==> src/rtl/avr_irq_ctl_pkg.sv <==
// rtl/avr_irq_ctl_pkg.sv - register map shared by the interrupt controller, MMIO decoder and drivers
package avr_irq_ctl_pkg;

    // Register offsets within the 256-byte slot.
    localparam logic [7:0] IRQ_PEND   = 8'h00;  // R / W1C (edge bits only)
    localparam logic [7:0] IRQ_ENABLE = 8'h01;  // RW per-source mask
    localparam logic [7:0] IRQ_EDGE   = 8'h02;  // RW, 1 = edge, 0 = level
    localparam logic [7:0] IRQ_ACTIVE = 8'h03;  // R, PEND & ENABLE
    localparam logic [7:0] IRQ_VECT   = 8'h04;  // R, {iflag, zeros, ivect}
    localparam logic [7:0] IRQ_SWSET  = 8'h05;  // W, software set of edge pending bits
    localparam logic [7:0] IRQ_GIE    = 8'h06;  // RW bit 0, global interrupt enable

endpackage

==> src/rtl/irq_prio_enc.sv <==
// rtl/irq_prio_enc.sv - combinational lowest-index-first priority encoder
//
// Ports:
//   req  in   NSRC  request vector, bit 0 has the highest priority
//   any  out  1     at least one request bit is set
//   idx  out  VW    index of the lowest set bit, 0 when req is empty
module irq_prio_enc #(
    parameter int NSRC = 8,
    parameter int VW   = 3
) (
    input  logic [NSRC-1:0] req,
    output logic            any,
    output logic [VW-1:0]   idx
);

    always_comb begin
        any = |req;
        idx = '0;
        // Scan from the top down so the lowest set bit is the last assignment.
        for (int i = NSRC - 1; i >= 0; i--) begin
            if (req[i]) begin
                idx = VW'(i);
            end
        end
    end

endmodule

==> src/rtl/avr_irq_ctl.sv <==
// rtl/avr_irq_ctl.sv - MMIO interrupt controller driving the AVR core iflag/ivect inputs
//
// Ports:
//   clk        in   1     system clock
//   rst_n      in   1     asynchronous active-low reset
//   irq_src    in   NSRC  raw interrupt lines, bit 0 highest priority
//   reg_re     in   1     register read strobe (slot already decoded)
//   reg_we     in   1     register write strobe
//   reg_a      in   8     register offset within the slot
//   reg_wdata  in   8     write data
//   reg_rdata  out  8     registered read data, holds until the next read
//   iack       in   1     core has taken the vector on ivect
//   iflag      out  1     registered interrupt request
//   ivect      out  VW    registered vector number, valid while iflag=1
module avr_irq_ctl
    import avr_irq_ctl_pkg::*;
#(
    parameter int NSRC = 8,
    parameter int VW   = 3,
    parameter int SYNC = 1
) (
    input  logic            clk,
    input  logic            rst_n,
    input  logic [NSRC-1:0] irq_src,
    input  logic            reg_re,
    input  logic            reg_we,
    input  logic [7:0]      reg_a,
    input  logic [7:0]      reg_wdata,
    output logic [7:0]      reg_rdata,
    input  logic            iack,
    output logic            iflag,
    output logic [VW-1:0]   ivect
);

    logic [NSRC-1:0] s;
    logic [NSRC-1:0] q;
    logic [NSRC-1:0] rise;

    logic [NSRC-1:0] pend;
    logic [NSRC-1:0] pend_nxt;
    logic [NSRC-1:0] enable;
    logic [NSRC-1:0] edge_mode;
    logic            gie;

    logic [NSRC-1:0] active;
    logic            enc_any;
    logic [VW-1:0]   enc_idx;
    logic [7:0]      rd_mux;

    logic wr_pend;
    logic wr_enable;
    logic wr_edge;
    logic wr_swset;
    logic wr_gie;
    logic iack_take;

    // Source sampling: optional two-flop synchronizer in front of the edge detector.
    generate
        if (SYNC != 0) begin : g_sync
            logic [NSRC-1:0] meta;
            logic [NSRC-1:0] sync;
            always_ff @(posedge clk or negedge rst_n) begin
                if (!rst_n) begin
                    meta <= '0;
                    sync <= '0;
                end else begin
                    meta <= irq_src;
                    sync <= meta;
                end
            end
            assign s = sync;
        end else begin : g_nosync
            assign s = irq_src;
        end
    endgenerate

    always_ff @(posedge clk or negedge rst_n) begin
        if (!rst_n) begin
            q <= '0;
        end else begin
            q <= s;
        end
    end

    assign rise = s & ~q;

    assign wr_pend   = reg_we && (reg_a == IRQ_PEND);
    assign wr_enable = reg_we && (reg_a == IRQ_ENABLE);
    assign wr_edge   = reg_we && (reg_a == IRQ_EDGE);
    assign wr_swset  = reg_we && (reg_a == IRQ_SWSET);
    assign wr_gie    = reg_we && (reg_a == IRQ_GIE);

    // An acknowledge only means something while a vector is actually presented.
    assign iack_take = iack && iflag;

    always_comb begin
        pend_nxt = pend;
        for (int i = 0; i < NSRC; i++) begin
            if (!edge_mode[i]) begin
                pend_nxt[i] = s[i];
            end else if (rise[i] || (wr_swset && reg_wdata[i])) begin
                // Set beats clear so an edge arriving during a clear is not lost.
                pend_nxt[i] = 1'b1;
            end else if ((wr_pend && reg_wdata[i]) ||
                         (iack_take && (ivect == VW'(i)))) begin
                pend_nxt[i] = 1'b0;
            end
        end
    end

    always_ff @(posedge clk or negedge rst_n) begin
        if (!rst_n) begin
            pend      <= '0;
            enable    <= '0;
            edge_mode <= '0;
            gie       <= 1'b0;
        end else begin
            pend <= pend_nxt;
            if (wr_enable) begin
                enable <= reg_wdata[NSRC-1:0];
            end
            if (wr_edge) begin
                edge_mode <= reg_wdata[NSRC-1:0];
            end
            if (wr_gie) begin
                gie <= reg_wdata[0];
            end
        end
    end

    assign active = pend & enable & {NSRC{gie}};

    irq_prio_enc #(
        .NSRC (NSRC),
        .VW   (VW)
    ) u_prio_enc (
        .req (active),
        .any (enc_any),
        .idx (enc_idx)
    );

    always_ff @(posedge clk or negedge rst_n) begin
        if (!rst_n) begin
            iflag <= 1'b0;
            ivect <= '0;
        end else begin
            iflag <= enc_any;
            ivect <= enc_idx;
        end
    end

    // Read mux works on current register values, so a same-cycle write is not yet visible.
    always_comb begin
        rd_mux = '0;
        case (reg_a)
            IRQ_PEND:   rd_mux[NSRC-1:0] = pend;
            IRQ_ENABLE: rd_mux[NSRC-1:0] = enable;
            IRQ_EDGE:   rd_mux[NSRC-1:0] = edge_mode;
            IRQ_ACTIVE: rd_mux[NSRC-1:0] = pend & enable;
            IRQ_VECT: begin
                rd_mux[7]      = iflag;
                rd_mux[VW-1:0] = ivect;
            end
            IRQ_GIE:    rd_mux[0] = gie;
            default:    rd_mux = '0;
        endcase
    end

    always_ff @(posedge clk or negedge rst_n) begin
        if (!rst_n) begin
            reg_rdata <= '0;
        end else if (reg_re) begin
            reg_rdata <= rd_mux;
        end
    end

endmodule

==> config.mk <==
export PLATFORM = asap7
export DESIGN_NAME = avr_irq_ctl
export DESIGN_NICKNAME = d
export VERILOG_FILES = /design/src/rtl/avr_irq_ctl_pkg.sv /design/src/rtl/irq_prio_enc.sv /design/src/rtl/avr_irq_ctl.sv
export SDC_FILE = /design/constraint.sdc
export NUM_CORES = 1
export LEC_CHECK = 0
export ABC_AREA = 1
export BUFFER_PORTS_ARGS = -buffer_cell BUFx2_ASAP7_75t_R
export CAP_MARGIN = 15
export CORE_MARGIN = 2.5
export CORE_UTILIZATION = 31
export CORNER = BC
export DETAILED_ROUTE_END_ITERATION = 8
export GPL_TIMING_DRIVEN = 0
export HOLD_SLACK_MARGIN = 5.0
export PLACE_DENSITY = 0.59
export SYNTH_ARGS = -nofsm -noshare
export SYNTH_HDL_FRONTEND = slang
export SYNTH_HIERARCHICAL = 1
export SYNTH_MINIMUM_KEEP_SIZE = 0
export SYNTH_SLANG_ARGS = --single-unit
export TNS_END_PERCENT = 100
==> constraint.sdc <==
# times in ps, capacitances in fF
create_clock -name clk -period 460 [get_ports clk]
set_input_delay 23 -clock clk [delete_from_list [all_inputs] [get_ports clk]]
set_output_delay 23 -clock clk [all_outputs]
set_load 0.5 [all_outputs]
==> results of run 1 <==
==> path summary, 6_finish.rpt <==
check,start,to,depth (start not counted)
setup / recovery,ivect[1],ivect[1],2
hold / removal,reg_wdata[2],enable[2],3
setup reg to reg,gie,ivect[2],6
hold reg to reg,g_sync.meta[6],g_sync.sync[6],1
max in group asynchronous,rst_n,q[2],1
min in group asynchronous,rst_n,ivect[1],1
==> area by class of cell <==
class / count / area (µm²) / area share [%]
inverter: 67 / 3.003 / 4.828
tie: 61 / 2.668 / 4.289
buffer: 6 / 0.5832 / 0.9374
tap: 90 / 2.624 / 4.218
timing repair buffer: 87 / 6.342 / 10.19
multi-input combinational: 210 / 21.93 / 35.25
sequential: 61 / 23.12 / 37.17
clock buffer: 13 / 1.793 / 2.883
clock inverter: 2 / 0.1458 / 0.2344
==> layer usage <==
metal | up-vias | wire, µm
M7 | - | 0
M6 | 0 | 0
M5 | 0 | 47
M4 | 34 | 70
M3 | 111 | 486
M2 | 1842 | 366
M1 | 1327 | -
==> cells in the mapped netlist <==
master       count
BUFx2            4
NAND3x1          1
AOI211x1         2
AO21x1          18
TIEHIx1          1
AND2x2          17
AOI22x1          2
INVx2            2
DFFASRHQNx1     61
AO21x2           8
OAI21x1         16
INVx4            1
NOR3x1          12
NOR2x1          51
NAND2x1         28
AND3x1           5
OA21x2           3
AOI21x1         35
OR5x1            1
INVx1           64
NAND2x2          5
NOR2x2           6
BUFx6f           2
==> power by group through the flow <==
stage | clock network [mW] | logic [mW] | registers (mW)
global placement | 0 | 0.117 | 0.210
CTS | 0.179 | 0.127 | 0.207
detailed placement | 0 | 0.118 | 0.211
global route | 0.186 | 0.134 | 0.208
floorplan | 0 | 0.0914 | 0.207
finish | 0.176 | 0.126 | 0.207
==> registers in the layout, indices dropped and copies added (netlist names) <==
name,count
ivect,3
reg_rdata,8
q,8
iflag,1
edge_mode,8
g_sync.sync,8
g_sync.meta,8
pend,8
gie,1
enable,8
==> repair_timing <==
item,in CTS,in global routing
hold endpoints to repair,30,1
setup endpoints to repair,0,0
setup buffers,0,0
hold buffers,47,1
==> critical path, delay by kind of cell (launching register included) <==
family | cells | cell delay, ps
buf+inv | 2 | 36
flops | 1 | 60
==> kinds of logic (layout without fill, tap and decap cells) <==
| family | Yosys count | in the layout | synth area share [%] |
|---|---|---|---|
| compound gates | 84 | 84 | 19.08 |
| buf+inv | 73 | 175 | 7.367 |
| simple gates | 126 | 126 | 25.97 |
| flops | 61 | 61 | 47.50 |
| other cells | 1 | 61 | 0.08985 |
==> per-stage QoR <==
| step | hold WS (ps) | cells | total power [mW] |
|---|---|---|---|
| after floorplan | 6.097 | 405 | 0.2985 |
| after global placement | 24.13 | 534 | 0.3272 |
| after detailed placement | 24.18 | 534 | 0.3286 |
| after CTS | 5.194 | 596 | 0.5126 |
| after global routing | 5.779 | 597 | 0.5282 |
| final | 7.016 | 597 | 0.5078 |
==> impl_metrics.py, run 1 <==
metrics = {
    "global_routing": {
        "grt_util_m2_pct": 8.440,
        "top_usage_layer": "M2",
        "use_m4_pct": 1.346,
        "grt_overflow": 0,
        "grt_usage_pct": 4.099,
        "grt_max_degree": 62,
        "grt_use_m3_pct": 8.276,
        "grt_pass1_wl_mm": 1.606,
        "grt_pass1_vias": 3245,
    },
    "clock_network": {
        "cts_max_level": 3,
        "cts_root_buf": "BUFx4",
        "clock_latency_ps": 46,
        "numCtsBuffers": 9,
        "cts_sinks": 61,
        "ctsLongestPathBuffers": 2,
        "cts_resized": 0,
        "clkTransAtPathRegs_ps": 16,
        "cts_tree": "built",
    },
    "power": {
        "p_per_area_nw_per_um2": 8162,
        "switching_share_pct": 32.95,
        "ir_worst_vdd_uv": 2454,
        "pwr-share-comb_pct": 24.7,
        "clkPwrFrac_pct": 34.6,
        "pwr-share-seq_pct": 40.7,
        "internal_power_mw": 0.3405,
        "p_sw_mw": 0.1673,
        "leakagePower_nw": 29.62,
    },
    "logic_synthesis": {
        "post-synth-top-area-fraction_pct": 47.50,
        "synthTopCellsByArea": "DFFASRHQNx1 47%, NOR2x1 9.2%, AOI21x1 8.4%",
        "netlist_area_um2": 48.68,
        "synth_seq_cells": 61,
        "ys_types": 23,
        "seq_area_frac_synth_pct": 47.50,
        "ys_warn_count": 33,
        "avgSynthCellArea_um2": 0.1411,
        "syn_inst": 345,
        "synth_largest_area_cell": "DFFASRHQNx1",
    },
    "finish": {
        "drive_gt1_share_pct": 29.59,
        "finalCoreUtilization_pct": 41.05,
        "nFillCells": 800,
        "design_area_um2": 62.21,
        "nets": 532,
        "mostFrequentLayoutCells": "91 x BUFx2, 64 x INVx1, 61 x DFFASRHQNx1, 61 x TIEHIx1, 51 x NOR2x1",
        "syn_to_final_growth_pct": 27.79,
        "layout_commonest_cell": "BUFx2",
        "diodes": 0,
    },
    "drt": {
        "viasPerCell": 5.551,
        "drc": 0,
        "vias": 3314,
        "ant_nets": 0,
        "drt_iter0_markers": 45,
        "firstDrtPassIters": 4,
        "drt_wl_total_um": 970,
        "wire_per_inst_um": 1.625,
    },
    "min_path": {
        "hp-class": "input pin to flip-flop",
    },
    "sta": {
        "finClkSkew_ps": 2.521,
        "tightest_slew_ps": 211.7,
        "period_share_pct": 36.24,
        "fin_crit_ps": 166.7,
        "rsz0062_at_grt": "no",
        "final_max_slew_viol_count": 0,
        "hold_viol_final": 0,
        "fmax_ghz": 5.998,
        "fin_ws_ps": 293.3,
        "finalSetupViolations": 0,
        "relSlewSlack_pct": 33.83,
        "tns_ps": 0,
    },
    "setup_path": {
        "cp.arrival_ps": 144,
        "critical_path.cell_chain": "INVx1, BUFx2",
        "cp-start-kind": "flip-flop",
        "worstPathRequired_ps": 437,
        "crit_path_end_kind": "output port",
        "crit_fanout": 5,
        "cp_slowest_cell": "DFFASRHQNx1",
        "critPathMaxStageDelay_ps": 60,
        "r2r_setup_slack_ps": 297,
        "critPathKind": "flip-flop to output port",
    },
    "floorplan": {
        "start_util_pct": 32.12,
        "chipHeight_um": 17.53,
        "io_pins": 41,
        "core-area_um2": 151.6,
        "dieArea_um2": 307.3,
        "rows": 45,
        "die_w_um": 17.53,
    },
    "placed_design": {
        "placed_area_um2": 56.77,
        "routabilityCongestion": 0.5548,
        "port_buffers": 39,
        "dp_hpwl_um": 769.3,
        "preCtsSetupSlack_ps": 265.6,
    },
    "outcome": {
        "status": "finished clean",
    },
    "flow_run": {
        "cap_violations": 0,
    },
}
Power figures use the tool's default switching activity.
==> inputs of run 2 (changes only) <==
Settings changed: PLACE_DENSITY 0.59 to 0.6.
Clock period 460 ps to 140 ps, I/O delays scaled along.
==> run 2 against run 1 <==
  * Non-clock buffer count grew 52
  * Critical path type is now flip-flop to flip-flop
  * Largest cell class unchanged
  * Sequential cell count did not move
  * First-iteration DRC count increased by 44%
  * Clock skew increased by 0.74 ps
  * Global-route usage increased by 0.31 points
  * Final area is 8.9% higher
  * The flow now finishes with violations (setup timing)
==> impl_metrics.py, run 2 (synthesis gave the netlist of run 1 again) <==
metrics = {
    "placed_design": {
        "dp_hpwl_um": 773,
        "port_buffers": 39,
        "routabilityCongestion": 0.5543,
        "placed_area_um2": 57.08,
        "post-place-cells": 534,
    },
    "finish": {
        "drive_gt1_share_pct": 40.43,
        "finalCoreUtilization_pct": 44.68,
        "syn_to_final_growth_pct": 39.11,
        "design_area_um2": 67.72,
        "nFillCells": 827,
        "layout_commonest_cell": "BUFx2",
        "diodes": 0,
        "nets": 584,
        "mostFrequentLayoutCells": "124 x BUFx2, 61 x DFFASRHQNx1, 61 x TIEHIx1",
        "final_cells": 649,
    },
    "sta": {
        "relSlewSlack_pct": 29.06,
        "fmax_ghz": 6.909,
        "finalSetupViolations": 4,
        "fin_crit_ps": 144.7,
        "finClkSkew_ps": 3.260,
        "final_max_slew_viol_count": 0,
        "fin_ws_ps": -4.735,
        "hold_viol_final": 0,
        "rsz0062_at_grt": "yes",
        "tightest_slew_ps": 227.0,
        "period_share_pct": 103.4,
    },
    "global_routing": {
        "grt_pass1_wl_mm": 1.712,
        "grt_pass1_vias": 3531,
        "grt_overflow": 0,
        "grt_max_degree": 62,
        "grt_usage_pct": 4.412,
    },
    "power": {
        "p_per_area_nw_per_um2": 26140,
        "internal_power_mw": 1.182,
        "ir_worst_vdd_uv": 6089,
        "p_sw_mw": 0.5882,
        "switching_share_pct": 33.23,
        "pwr-share-comb_pct": 31.6,
        "clkPwrFrac_pct": 30.8,
        "leakagePower_nw": 34.86,
        "pwr-share-seq_pct": 37.5,
    },
    "setup_path": {
        "crit_path_end_kind": "flip-flop",
        "crit_fanout": 4,
        "cp-start-kind": "flip-flop",
        "critPathKind": "flip-flop to flip-flop",
        "reg2regPathDepth": 8,
        "worstPathRequired_ps": 173,
        "cp.arrival_ps": 178,
    },
    "floorplan": {
        "rows": 45,
        "start_util_pct": 32.12,
        "io_pins": 41,
        "core-area_um2": 151.6,
        "chipHeight_um": 17.53,
        "die_w_um": 17.53,
        "dieArea_um2": 307.3,
    },
    "clock_network": {
        "ctsLongestPathBuffers": 2,
        "cts_sinks": 61,
        "cts_root_buf": "BUFx4",
        "numCtsBuffers": 9,
        "cts_tree": "built",
        "clkTransAtPathRegs_ps": 15,
        "cts_max_level": 3,
        "clock_latency_ps": 47,
    },
    "drt": {
        "drc": 0,
        "viasPerCell": 5.425,
        "ant_nets": 0,
        "drt_wl_total_mm": 1.023,
        "vias": 3521,
        "drt_iter0_markers": 65,
        "wire_per_inst_um": 1.576,
        "firstDrtPassIters": 4,
    },
    "outcome": {
        "failed_checks": "setup timing",
        "status": "finished, violations left",
    },
    "min_path": {
        "hp-class": "input pin to asynchronous set/reset pin",
    },
    "flow_run": {
        "cap_violations": 0,
    },
}
## run 2: cell count changes in the layout (fill, tap and decap cells not counted), moves of 4 or more
cell / before / now
NOR2x2: 6 / 11
AND2x2: 17 / 13
BUFx2: 91 / 124
INVx1: 64 / 52
AND3x1: 5 / 1
INVx2: 2 / 11
BUFx3: 0 / 17
AND2x4: 0 / 4
NOR2x1: 51 / 46
## run 2: power groups by stage
stage / sequential (mW) / combinational, mW / clock [mW]
after detailed placement: 0.692 / 0.400 / 0
after floorplan: 0.680 / 0.311 / 0
after global routing: 0.668 / 0.590 / 0.581
final: 0.665 / 0.560 / 0.546
after global placement: 0.692 / 0.396 / 0
after CTS: 0.664 / 0.544 / 0.561
## run 2: area by class of cell
class	count	area (µm²)	area share [%]
Sequential cell	61	23.12	34.14
Clock inverter	2	0.1750	0.2583
Multi-Input combinational cell	210	22.96	33.91
Tie cell	61	2.668	3.940
Tap cell	90	2.624	3.875
Clock buffer	13	1.677	2.476
Buffer	6	0.6561	0.9688
Timing Repair Buffer	139	10.57	15.61
Inverter	67	3.266	4.822
## run 2: worst max-delay path, stage by stage (launching register included)
cell and delay (ps):
DFFASRHQNx1 43, BUFx6f 17, BUFx12f 15, NOR2x2 8, INVx2 9, AOI21x1 8
OAI21x1 10, NAND2x1 8, AOI21x1 10
## run 2: final timing paths
check                               start              to  slack [ps]
setup / recovery                      gie        ivect[0]          -5
hold / removal                      rst_n    reg_rdata[3]           5
setup reg to reg                      gie        ivect[0]          -5
hold reg to reg            g_sync.meta[3]  g_sync.sync[3]          29
max in group asynchronous           rst_n             gie          80
min in group clk                 reg_a[3]    reg_rdata[2]          10
## run 2: stage by stage
stage / setup TNS [ps] / setup WS, ps / power, mW / hold WS (ps)
3_5_place_dp: -736.6 / -40.79 / 1.091 / 8.168
6_report: -14.94 / -4.735 / 1.770 / 5.320
5_1_grt: -31.74 / -8.388 / 1.839 / 10.72
4_1_cts: -14.21 / -4.564 / 1.768 / 8.447
3_3_place_gp: -699.1 / -38.93 / 1.087 / 8.081
2_1_floorplan: -13.99 / -4.650 / 0.9915 / -9.904
## run 2: repair_timing
action,4_1_cts,5_1_grt
hold buffers,82,0
setup buffers,16,2
pin swaps,11,8
gates resized for setup,18,10
endpoints found under the setup margin,11,9
endpoints found under the hold margin,41,0
cloned,0,0
## run 2: per-layer routing
metal  GRT usage, %  vias up  wire length, µm
M4            1.551       33               74
M1                -     1430                -
M6                0        0                0
M7                0        -                0
M2            8.943     1919              380
M3            9.069      139              520
M5            1.886        0               48
